## src/rtl/uart_transmitter_if.sv

```systemverilog
// -----------------------------------------------------------------------------
// uart_transmitter_if
// Signal bundle between a character source and the UART transmitter.
//
//   tx_start    : frame request from the source (level-sensitive)
//   data_in     : character to send, DBITS wide
//   tx          : serial line, idle high
//   tx_done     : one-clock pulse at the end of each frame
//   sample_tick : 16x baud tick, exposed for observation
//
// Modports:
//   master : the character source (drives tx_start/data_in)
//   slave  : the transmitter (drives tx/tx_done/sample_tick)
// -----------------------------------------------------------------------------
interface uart_transmitter_if #(
    parameter int DBITS = 8
);
    logic             tx_start;
    logic [DBITS-1:0] data_in;
    logic             tx;
    logic             tx_done;
    logic             sample_tick;

    modport master (
        output tx_start,
        output data_in,
        input  tx,
        input  tx_done,
        input  sample_tick
    );

    modport slave (
        input  tx_start,
        input  data_in,
        output tx,
        output tx_done,
        output sample_tick
    );
endinterface

```

## src/rtl/uart_transmitter.sv

```systemverilog
// -----------------------------------------------------------------------------
// uart_transmitter
// UART serialiser with a free-running baud divider producing a 16x sample tick.
// Frame: start bit (0), DBITS data bits LSB first, optional even-parity bit,
// stop bit(s) lasting SB_TICK sample ticks.
//
// Parameters:
//   DBITS    : data bits per frame
//   SB_TICK  : sample ticks in the stop period (16 = 1, 24 = 1.5, 32 = 2 bits)
//   BR_BITS  : width of the baud divider counter
//   BR_LIMIT : baud divider modulus (clocks per sample tick)
//
// Ports:
//   clk   : single clock, all state updates on its rising edge
//   reset : synchronous reset, active-high
//   bus   : uart_transmitter_if.slave (tx_start, data_in, tx, tx_done,
//           sample_tick)
//
// Build option:
//   UART_TX_PARITY_EN : when defined, a PARITY state sends the even-parity bit
//                       of the captured character between DATA and STOP.
// -----------------------------------------------------------------------------
module uart_transmitter #(
    parameter int DBITS    = 8,
    parameter int SB_TICK  = 16,
    parameter int BR_BITS  = 6,
    parameter int BR_LIMIT = 53
) (
    input  logic                 clk,
    input  logic                 reset,
    uart_transmitter_if.slave    bus
);

    // Tick counter must hold both 15 (one bit time) and SB_TICK-1.
    localparam int S_MAX = (SB_TICK > 16) ? SB_TICK : 16;
    localparam int S_W   = $clog2(S_MAX);
    localparam int N_W   = $clog2(DBITS + 1);

    localparam logic [BR_BITS-1:0] BR_LAST     = BR_BITS'(BR_LIMIT - 1);
    localparam logic [S_W-1:0]     S_LAST_BIT  = S_W'(15);
    localparam logic [S_W-1:0]     S_LAST_STOP = S_W'(SB_TICK - 1);
    localparam logic [N_W-1:0]     N_LAST      = N_W'(DBITS - 1);

`ifdef UART_TX_PARITY_EN
    typedef enum logic [2:0] {IDLE, START, DATA, PARITY, STOP} state_t;
`else
    typedef enum logic [1:0] {IDLE, START, DATA, STOP} state_t;
`endif

    logic [BR_BITS-1:0] br_cnt_reg, br_cnt_next;
    logic               tick;

    state_t             state_reg, state_next;
    logic [S_W-1:0]     s_reg, s_next;
    logic [N_W-1:0]     n_reg, n_next;
    logic [DBITS-1:0]   b_reg, b_next;
    logic               tx_reg, tx_next;
    logic               done;
`ifdef UART_TX_PARITY_EN
    // The shift register is consumed during DATA, so parity is taken at capture.
    logic               par_reg, par_next;
`endif

    // -------------------------------------------------------------------------
    // Baud divider: free-runs in every state, one tick per BR_LIMIT clocks.
    // -------------------------------------------------------------------------
    assign tick        = (br_cnt_reg == BR_LAST);
    assign br_cnt_next = tick ? '0 : br_cnt_reg + 1'b1;

    // -------------------------------------------------------------------------
    // State register
    // -------------------------------------------------------------------------
    always_ff @(posedge clk) begin
        if (reset) begin
            br_cnt_reg <= '0;
            state_reg  <= IDLE;
            s_reg      <= '0;
            n_reg      <= '0;
            b_reg      <= '0;
            tx_reg     <= 1'b1;
`ifdef UART_TX_PARITY_EN
            par_reg    <= 1'b0;
`endif
        end else begin
            br_cnt_reg <= br_cnt_next;
            state_reg  <= state_next;
            s_reg      <= s_next;
            n_reg      <= n_next;
            b_reg      <= b_next;
            tx_reg     <= tx_next;
`ifdef UART_TX_PARITY_EN
            par_reg    <= par_next;
`endif
        end
    end

    // -------------------------------------------------------------------------
    // Next-state logic
    // -------------------------------------------------------------------------
    always_comb begin
        state_next = state_reg;
        s_next     = s_reg;
        n_next     = n_reg;
        b_next     = b_reg;
        done       = 1'b0;
`ifdef UART_TX_PARITY_EN
        par_next   = par_reg;
`endif
        case (state_reg)
            IDLE: begin
                if (tick && bus.tx_start) begin
                    state_next = START;
                    s_next     = '0;
                    n_next     = '0;
                    b_next     = bus.data_in;
`ifdef UART_TX_PARITY_EN
                    par_next   = ^bus.data_in;
`endif
                end
            end
            START: begin
                if (tick) begin
                    if (s_reg == S_LAST_BIT) begin
                        state_next = DATA;
                        s_next     = '0;
                    end else begin
                        s_next = s_reg + 1'b1;
                    end
                end
            end
            DATA: begin
                if (tick) begin
                    if (s_reg == S_LAST_BIT) begin
                        s_next = '0;
                        b_next = b_reg >> 1;
                        if (n_reg == N_LAST) begin
`ifdef UART_TX_PARITY_EN
                            state_next = PARITY;
`else
                            state_next = STOP;
`endif
                        end else begin
                            n_next = n_reg + 1'b1;
                        end
                    end else begin
                        s_next = s_reg + 1'b1;
                    end
                end
            end
`ifdef UART_TX_PARITY_EN
            PARITY: begin
                if (tick) begin
                    if (s_reg == S_LAST_BIT) begin
                        state_next = STOP;
                        s_next     = '0;
                    end else begin
                        s_next = s_reg + 1'b1;
                    end
                end
            end
`endif
            STOP: begin
                if (tick) begin
                    if (s_reg == S_LAST_STOP) begin
                        state_next = IDLE;
                        done       = 1'b1;
                    end else begin
                        s_next = s_reg + 1'b1;
                    end
                end
            end
            default: begin
                state_next = IDLE;
            end
        endcase
    end

    // -------------------------------------------------------------------------
    // Line level is decoded from the state being entered, so the registered tx
    // changes on the same edge as the state register.
    // -------------------------------------------------------------------------
    always_comb begin
        tx_next = 1'b1;
        case (state_next)
            START:   tx_next = 1'b0;
            DATA:    tx_next = b_next[0];
`ifdef UART_TX_PARITY_EN
            PARITY:  tx_next = par_next;
`endif
            default: tx_next = 1'b1;
        endcase
    end

    assign bus.tx          = tx_reg;
    assign bus.tx_done     = done;
    assign bus.sample_tick = tick;

endmodule

```

## src/flat_wrapper.sv

```systemverilog
// flat-port wrapper written by rule: the top's interface ports become plain ports
module uart_transmitter_flat 
#(
    parameter int DBITS    = 8,
    parameter int SB_TICK  = 16,
    parameter int BR_BITS  = 6,
    parameter int BR_LIMIT = 53
)
  (clk, reset, bus_tx_start, bus_data_in, bus_tx, bus_tx_done, bus_sample_tick);
  uart_transmitter_if #(.DBITS(DBITS)) bus_i ();
  input  logic clk;
  input  logic reset;
  input wire logic [$bits(bus_i.tx_start)-1:0] bus_tx_start;
  input wire logic [$bits(bus_i.data_in)-1:0] bus_data_in;
  output wire logic [$bits(bus_i.tx)-1:0] bus_tx;
  output wire logic [$bits(bus_i.tx_done)-1:0] bus_tx_done;
  output wire logic [$bits(bus_i.sample_tick)-1:0] bus_sample_tick;
  assign bus_i.tx_start = bus_tx_start;
  assign bus_i.data_in = bus_data_in;
  assign bus_tx = bus_i.tx;
  assign bus_tx_done = bus_i.tx_done;
  assign bus_sample_tick = bus_i.sample_tick;
  uart_transmitter #(.DBITS(DBITS), .SB_TICK(SB_TICK), .BR_BITS(BR_BITS), .BR_LIMIT(BR_LIMIT)) u_core (.clk(clk), .reset(reset), .bus(bus_i));
endmodule
```

## config.mk

```make
export PLATFORM = asap7
export DESIGN_NAME = uart_transmitter_flat
export DESIGN_NICKNAME = d
export VERILOG_FILES = /design/src/rtl/uart_transmitter_if.sv /design/src/rtl/uart_transmitter.sv /design/src/flat_wrapper.sv
export SDC_FILE = /design/constraint.sdc
export NUM_CORES = 1
export LEC_CHECK = 0
export BUFFER_PORTS_ARGS = -buffer_cell BUFx4_ASAP7_75t_R
export CAP_MARGIN = 20
export CORE_MARGIN = 1.5
export CORE_UTILIZATION = 60
export CORNER = BC
export CTS_BUF_LIST = BUFx8_ASAP7_75t_R
export DETAILED_ROUTE_END_ITERATION = 7
export PLACE_DENSITY = 0.82
export SYNTH_ARGS = -nofsm -noshare
export SYNTH_HDL_FRONTEND = slang
export SYNTH_SLANG_ARGS = --single-unit
```

## constraint.sdc

```tcl
# times in ps, capacitances in fF
create_clock -name clk -period 390 [get_ports clk]
set_input_delay 39 -clock clk [delete_from_list [all_inputs] [get_ports clk]]
set_output_delay 39 -clock clk [all_outputs]
set_load 5 [all_outputs]
```

==> impl_metrics.toml, run 1 <==
[outcome]
status = "finished clean"

[clocking]
cts_hold_buf = 0
clkSlewWorstSetupHoldPaths_ps = 13
cts_tree = "built"
ctsLongestPathBuffers = 2
clk_latency_ps = 35
clockRootBuffer = "BUFx8"
cts_inserted_buffers = 3
clock_sinks = 25
cts_resized = 0
postCtsSetupRepairBufs = 0
htreeDepth = 1

[timing]
finalSetupViolations = 0
worst_slew_pin_slew_ps = 98.99
min_period_ps = 257.4
finalClockSkew_ps = 1.804
whs_ps = 24.84
relSlewSlack_pct = 69.06
fin_tns_setup_ps = 0
layout_worst_path_cycle_share_pct = 66.00
hold_violations = 0
clock.fmax_mhz = 3885
rsz0062_at_grt = "no"
slew_viol_final = 0

[hold_path]
hp-start = "reset"
hold_path_class = "in2reg"

[placement]
port_buffers = 13
place_congestion = 0.4905
dp_hpwl_um = 232

[setup_path]
crit_path_start_kind = "flip-flop"
slowest_stage = "OR5x1"
critPathBufInv = 2
cp.required_ps = 351
criticalPathCategory = "reg2out"
setup.worst_path.start = "u_core.br_cnt_reg[0]"
end_kind = "output port"
crit_arrival_ps = 218
timing.rr.start = "u_core.br_cnt_reg[0]"
critPathMaxStageDelay_ps = 61
path_max_fanout = 13
crit_chain = "NAND2x1, OR5x1, OR4x1, INVx1, BUFx4"
cp_top_family = "simple AND/OR/NAND/NOR gates"

[final_layout]
drive_gt1_share_pct = 31.45
area_growth_pct = 12.31
largest_register_ff_count = 8
utilization_pct = 71.67
antenna_cells = 0
fin_nets = 171

[synthesis]
synth_cells = 150
netlist-cell-type-count = 30
synth-seq-area-share_pct = 37.31
yosys_warnings = 1
synth-seq-cells = 25
avgSynthCellArea_um2 = 0.1302
syn_nets = 161
synth_area_um2 = 19.54

[route]
drc = 0
viasPerCell = 6.437
routed_wl_um = 305
dr.pass1.iters = 2
final_antenna_net_count = 0
drt_iter0_markers = 54
vias = 1281
wl_per_cell_um = 1.533

[floorplan]
die_height_um = 8.706
core_area_um2 = 30.62
fp.dieW_um = 8.706
row_count = 20
num_io_pins = 14
dieArea_um2 = 75.79
initial_core_util_pct = 63.81

[global_routing]
track_usage_pct = 5.202
grt_remaining_overflow = 0
grt_max_degree = 16
first_global_vias = 1266
grt_first_pass_wirelength_um = 531

[power]
combinationalPowerShare_pct = 5.9
power.switching_uw = 36.87
power.density_nw_per_um2 = 8048
p_int_uw = 139.7
seq_power_share_pct = 56.2
switching_share_pct = 20.88
p_leak_uw = 0.01371
clkPwrFrac_pct = 37.9
peakVddDrop_v = 0.006169

[flow_run]
cap_violations = 0
==> stage by stage <==
step / area [um^2] / std cells / total power, uW / setup slack, ps
detailed placement: 21.36 / 195 / 112.9 / 130.3
global route: 21.94 / 199 / 180.2 / 124.8
CTS: 21.94 / 199 / 177.3 / 131.3
global placement: 21.36 / 195 / 112.6 / 133.6
floorplan: 19.54 / 150 / 108.7 / 170.4
finish: 21.94 / 199 / 176.6 / 132.6
==> logic make-up after synthesis <==
| group | synth area share (%) |
|---|---|
| and+or+nand+nor | 33.13 |
| DFF | 37.31 |
| xor gates and xnor gates | 4.104 |
| AOI/OAI and AO/OA | 19.03 |
| buffers and inverters | 6.418 |
==> final timing paths <==
check / end / slack [ps] / cells after the start
worst max-delay path: bus_tx_done / 133 / 5
worst max register to register: u_core.n_reg[1] / 137 / 6
worst min-delay path: u_core.s_reg[1] / 25 / 2
worst min register to register: u_core.n_reg[2] / 40 / 1
==> area by class of cell <==
| class | count | area, um^2 |
|---|---|---|
| Clock buffer | 3 | 0.5249 |
| Clock inverter | 1 | 0.05832 |
| Fill cell | 179 | 8.675 |
| Inverter | 13 | 0.5832 |
| Multi-Input combinational cell | 104 | 10.99 |
| Sequential cell | 25 | 7.290 |
| Tap cell | 40 | 1.166 |
| Timing Repair Buffer | 13 | 1.327 |
==> synthesized netlist by cell type <==
cell type	number	area, um^2
NAND2x1	15	1.312
INVx2	1	0.05832
BUFx3	1	0.08748
AOI22x1	1	0.1458
BUFx2	6	0.4374
AND3x1	7	0.6124
AND2x2	8	0.6998
INVx1	12	0.5249
AND5x1	1	0.1166
OA21x2	3	0.3062
BUFx6f	1	0.1458
AND4x1	1	0.1021
AOI221x1	1	0.2041
OR3x1	9	0.7873
OR2x2	6	0.5249
OR4x1	2	0.2041
XNOR2x2	2	0.3208
AOI21x1	3	0.3499
OR5x1	4	0.4666
OA211x2	8	0.9331
DFFHQNx1	25	7.290
AOI211x1	4	0.6998
AO21x1	3	0.2624
NOR3x1	2	0.3208
XOR2x2	3	0.4811
OAI21x1	4	0.4666
AO22x1	1	0.1312
OR3x2	1	0.1021
OA31x2	1	0.2187
NOR2x1	14	1.225
==> cells in the final DEF (no fill, tap or decap), types with 2 or more instances in the layout <==
cell and instances:
DFFHQNx1 25, NAND2x1 15, NOR2x1 14, BUFx4 13, INVx1 12, OR3x1 9
AND2x2 8, OA211x2 8, AND3x1 7, OR2x2 6, OR5x1 4, OAI21x1 4
AOI211x1 4, OA21x2 3, AO21x1 3, AOI21x1 3, XOR2x2 3, BUFx8 3
INVx2 2, OR4x1 2, XNOR2x2 2, NOR3x1 2
==> per-layer routing <==
layer  part of all wire, %  track usage [%]  routed length (um)
M6                       0                0                   0
M2                      38            10.76                 115
M7                       0                0                   0
M4                     5.2            1.332                  16
M3                      53            10.91                 161
M5                     3.6            2.165                  11
==> power by group through the flow <==
stage	logic, uW	clock network, uW	registers (uW)
2_1_floorplan	6.32	0	102
3_3_place_gp	10.2	0	102
3_5_place_dp	10.4	0	103
4_1_cts	10.4	67.6	99.3
5_1_grt	10.7	70.2	99.3
6_report	10.4	66.9	99.3
Note: power is estimated with default switching activity, not from simulation.
==> inputs of run 2 (changes only) <==
==> constraint.sdc (replaced) <==
# times in ps, capacitances in fF
create_clock -name clk -period 270 [get_ports clk]
set_input_delay 27 -clock clk [delete_from_list [all_inputs] [get_ports clk]]
set_output_delay 27 -clock clk [all_outputs]
set_load 5 [all_outputs]
==> run 2 against run 1 <==
Net effect: register-to-register slack got worse by 110 ps; first-iteration DRC count decreased by 22%; total power increased by 46%; core utilization increased by 0.67 points; routed wire length increased by 1.6%; clock-buffer cell count unchanged; critical path depth unchanged; critical path type unchanged; largest power group unchanged.
==> impl_metrics.toml, run 2 (synthesized netlist as in run 1, its figures left out) <==
[clocking]
postCtsSetupRepairBufs = 0
cts_inserted_buffers = 3
htreeDepth = 1
clkSlewWorstSetupHoldPaths_ps = 18
ctsLongestPathBuffers = 2
cts_resized = 0
cts_hold_buf = 0
clockRootBuffer = "BUFx8"
clock_sinks = 25
clk_latency_ps = 37
cts_tree = "built"

[timing]
clock.fmax_mhz = 4011
fin_ws_ps = 20.68
worst_slew_pin_slew_ps = 69.27
slew_viol_final = 0
relSlewSlack_pct = 78.35
finalSetupViolations = 0
hold_violations = 0
finalClockSkew_ps = 3.442
fin_tns_setup_ps = 0
rsz0062_at_grt = "no"
min_period_ps = 249.3
whs_ps = 9.560
layout_worst_path_cycle_share_pct = 92.34

[global_routing]
use_m4_pct = 2.025
busiest_layer = "M2"
grt_first_pass_wirelength_um = 555
grt_remaining_overflow = 0
track_usage_pct = 5.391
grt_util_m2_pct = 11.57
first_global_vias = 1258
grt_max_degree = 16
grt_util_m3_pct = 11.12

[route]
wl_m4_um = 19
drt_iter0_markers = 42
routed_wl_um = 310
m2_length_um = 118
dr.pass1.iters = 2
wl_per_cell_um = 1.542
final_antenna_net_count = 0
viasPerCell = 6.448
wl_m3_um = 163
drc = 0
vias = 1296

[setup_path]
crit_arrival_ps = 222
end_kind = "output port"
critPathMaxStageDelay_ps = 62
crit_path_start_kind = "flip-flop"
cp.required_ps = 243
path_max_fanout = 13
crit_chain = "NAND2x1, OR5x1, OR4x1, INVx1, BUFx4"
reg2reg_slack_ps = 25
criticalPathCategory = "reg2out"
slowest_stage = "OR5x1"

[floorplan]
fp.dieW_um = 8.706
initial_core_util_pct = 63.81
dieArea_um2 = 75.79
row_count = 20
core_area_um2 = 30.62
num_io_pins = 14
die_height_um = 8.706

[final_layout]
layout_commonest_cell = "DFFHQNx1"
utilization_pct = 72.33
mostFrequentLayoutCells = "DFFHQNx1, NAND2x1, NOR2x1"
largest_register_ff_count = 8
multi_input_area_um2 = 10.99
fin_nets = 173
antenna_cells = 0
stdcell_count = 201
final-seq-area_um2 = 7.290
fill_cells = 148
drive_gt1_share_pct = 32.30
area_growth_pct = 13.36

[power]
power.density_nw_per_um2 = 11660
p_leak_uw = 0.01400
peakVddDrop_v = 0.009014

[flow_run]
cap_violations = 0

[outcome]
status = "finished clean"

[placement]
place_ws_ps = 25.43
dp_cells = 197
place_congestion = 0.4865
port_buffers = 13
dp_hpwl_um = 233.2

[hold_path]
hold_path_class = "in2reg"
[run 2: changes by cell type in the layout (fill, tap and decap cells not counted)]
| cell | delta |
|---|---|
| BUFx3 | +2 |
| INVx2 | -1 |
| INVx4 | +1 |
[run 2: path summary, 6_finish.rpt]
path,cells past startpoint,start,end
worst min-delay path,2,reset,u_core.s_reg[1]
worst min register to register,1,u_core.n_reg[2],u_core.n_reg[2]
worst max register to register,7,u_core.br_cnt_reg[0],u_core.b_reg[1]
worst max-delay path,5,u_core.br_cnt_reg[0],bus_tx_done
[run 2: report_power, final]
| part | switching [uW] | internal, uW | total, uW |
|---|---|---|---|
| Clock | 47.5 | 52.9 | 100 |
| Combinational | 6.26 | 8.58 | 14.9 |
| Sequential | 2.05 | 141 | 143 |
| Total | 55.8 | 203 | 258 |
[run 2: area by class of cell]
type | instances | area share (%)
clock buffer | 3 | 2.370
tap | 40 | 5.267
multi-input combinational | 104 | 49.64
clock inverter | 1 | 0.3950
inverter | 13 | 2.633
sequential | 25 | 32.92
timing repair buffer | 15 | 6.781
[run 2: routing by layer]
layer | vias up | part of all wire, %
M3 | 52 | 53
M2 | 696 | 38
M6 | 0 | 0
M1 | 536 | -
M5 | 0 | 2.9
M4 | 12 | 6.1
M7 | - | 0
[run 2: critical path, delay by kind of cell (launching register included)]
kind / cells / cell delay (ps)
DFF: 1 / 53
and+or+nand+nor: 3 / 104
buffers and inverters: 2 / 27
[run 2: metrics by stage]
step	area, um^2	total power, uW
finish	22.15	258.3
global placement	21.53	162.8
global route	22.15	263.3
detailed placement	21.53	162.9
floorplan	19.54	157.0
CTS	22.15	260.0
==> inputs of run 3 (changes only) <==
--- a/config.mk
+++ b/config.mk
@@ -5,6 +5,7 @@
 export SDC_FILE = /design/constraint.sdc
 export NUM_CORES = 1
 export LEC_CHECK = 0
+export ABC_AREA = 1
 export BUFFER_PORTS_ARGS = -buffer_cell BUFx4_ASAP7_75t_R
 export CAP_MARGIN = 20
 export CORE_MARGIN = 1.5
==> run 3 against run 2 <==
Net effect: clock-buffer cell count unchanged; synthesized cell count rose by 15%; routed wire length rose by 3.5%; sequential power barely moved; clock skew fell by 1.9 ps; sequential share of layout area is 2.6 points lower; cell area rose by 8.4%; die area up 5.6%; core utilization down 0.38 points; worst setup slack gained 0.99 ps; non-clock buffer count fell by 2; register-to-register slack improved by 36 ps.
==> impl_metrics.toml, run 3 <==
[setup_path]
cp_top_family = "simple AND/OR/NAND/NOR gates"
criticalPathCategory = "reg2out"
crit_arrival_ps = 221
cp.required_ps = 243
path_max_fanout = 4
crit_path_start_kind = "flip-flop"
slowest_stage = "DFFHQNx1"
end_kind = "output port"
critPathBufInv = 4
crit_chain = "NOR2x2, NAND3x2, INVx1, NAND2x2, INVx1, NAND2x1, INVx1, BUFx4"
critPathMaxStageDelay_ps = 51
timing.critical_path.mode_cell = "INVx1"
reg2reg_slack_ps = 61

[global_routing]
first_global_vias = 1379
track_usage_pct = 5.587
grt_remaining_overflow = 0
grt_first_pass_wirelength_um = 583
grt_max_degree = 16

[timing]
worst_slew_pin_slew_ps = 88.85
fin_ws_ps = 21.67
finalClockSkew_ps = 1.567
rsz0062_at_grt = "no"
fin_tns_setup_ps = 0
clock.fmax_mhz = 4027
layout_worst_path_cycle_share_pct = 91.98
relSlewSlack_pct = 72.23
min_period_ps = 248.3
finalSetupViolations = 0
slew_viol_final = 0
hold_violations = 0

[power]
p_leak_uw = 0.01531
power.density_nw_per_um2 = 10770
peakVddDrop_v = 0.008023
p_int_uw = 201.4
seq_power_share_pct = 55.4
power.switching_uw = 57.10
switching_share_pct = 22.08
combinationalPowerShare_pct = 5.6
clkPwrFrac_pct = 39.0

[synthesis]
synth_common_cells = "INVx1, DFFHQNx1, NOR2x1"
avgSynthCellArea_um2 = 0.1233
ys_async_sr_fraction_pct = 0
synth-seq-cells = 25
synth_cells = 172
synth_top_area_cell = "DFFHQNx1"
synth_compound_area_share_pct = 22.13
yosys_warnings = 1
synth-seq-area-share_pct = 34.36
synthTopCellsByArea = "DFFHQNx1, NOR2x1, INVx1, OA21x2, OAI21x1"
yosysMostFrequentCell = "INVx1"
synth-main-ff-cell = "DFFHQNx1"
netlist-cell-type-count = 28
yosys.area.top_type_share_pct = 34.36
synth_xor_xnor_area_share_pct = 1.512
syn_nets = 183
synth_area_um2 = 21.21
synth_comb_area_leader = "simple AND/OR/NAND/NOR gates"
yosys.area_share.simple_pct = 32.23
synth_fa_ha_area_share_pct = 0

[floorplan]
num_io_pins = 14
row_count = 21
fp.dieW_um = 8.946
initial_core_util_pct = 63.56
die_height_um = 8.946
core_area_um2 = 33.37
dieArea_um2 = 80.03

[final_layout]
area_growth_pct = 13.20
fin_nets = 198
largest_register_ff_count = 8
drive_gt1_share_pct = 32.26
antenna_cells = 0
mostFrequentLayoutCells = "INVx1, DFFHQNx1, NOR2x1"
layout_commonest_cell = "INVx1"

[clocking]
clockRootBuffer = "BUFx8"
cts_tree = "built"
clkSlewWorstSetupHoldPaths_ps = 14
clock_sinks = 25
cts_hold_buf = 0
htreeDepth = 1
ctsLongestPathBuffers = 2
clk_latency_ps = 35
postCtsSetupRepairBufs = 0
cts_inserted_buffers = 3
cts_resized = 0

[route]
m2_length_um = 124
final_antenna_net_count = 0
dr.pass1.iters = 2
wl_per_cell_um = 1.408
wl_m4_um = 17
routed_wl_um = 321
drt_iter0_markers = 30
viasPerCell = 5.873
drc = 0
vias = 1339
wl_m3_um = 169

[outcome]
status = "finished clean"

[flow_run]
cap_violations = 0

[placement]
place_ws_ps = 58.61
dp_hpwl_um = 262.5
place_congestion = 0.4847
port_buffers = 13

[hold_path]
hold_path_class = "in2reg"
run 3: path summary, 6_finish.rpt:
check / from / end / cells past startpoint
max: u_core.s_reg[0] / bus_tx_done / 8
min: reset / u_core.n_reg[1] / 2
max reg2reg: u_core.s_reg[0] / u_core.n_reg[2] / 10
min reg2reg: u_core.s_reg[2] / u_core.s_reg[2] / 2
run 3: power groups by stage:
| stage | Combinational, uW | Sequential (uW) | Clock [uW] |
|---|---|---|---|
| 2_1_floorplan | 9.17 | 148 | 0 |
| 3_3_place_gp | 14.4 | 148 | 0 |
| 3_5_place_dp | 14.6 | 148 | 0 |
| 4_1_cts | 14.6 | 143 | 102 |
| 5_1_grt | 15.1 | 143 | 107 |
| 6_report | 14.5 | 143 | 101 |
run 3: final cells by class:
class / instances / area (um^2)
Clock inverter: 1 / 0.08748
Sequential cell: 25 / 7.290
Tap cell: 42 / 1.225
Multi-Input combinational cell: 109 / 11.85
Clock buffer: 3 / 0.5249
Inverter: 35 / 1.706
Timing Repair Buffer: 13 / 1.327
Fill cell: 174 / 9.360
run 3: through the flow:
| step | util [%] | instances | area (um^2) | power, uW | hold WS (ps) |
|---|---|---|---|---|---|
| global route | 71.95 | 228 | 24.01 | 265.2 | 6.396 |
| global placement | 70.12 | 224 | 23.40 | 162.3 | 45.14 |
| CTS | 71.95 | 228 | 24.01 | 260.1 | 6.532 |
| detailed placement | 70.12 | 224 | 23.40 | 162.5 | 45.12 |
| finish | 71.95 | 228 | 24.01 | 258.6 | 6.345 |
| floorplan | - | 172 | 21.21 | 156.9 | 34.67 |
run 3: layer usage:
metal	part of all wire [%]	GRT usage, %	up-vias
M3	53	11.87	48
M4	5.3	1.977	14
M1	-	-	570
M5	3.1	1.604	0
M6	0	0	0
M7	0	0	-
M2	39	11.61	707
run 3: logic make-up after synthesis:
logic type / count (synthesis)
simple gates: 64
compound gates: 43
buf+inv: 38
flops: 25
xor+xnor: 2
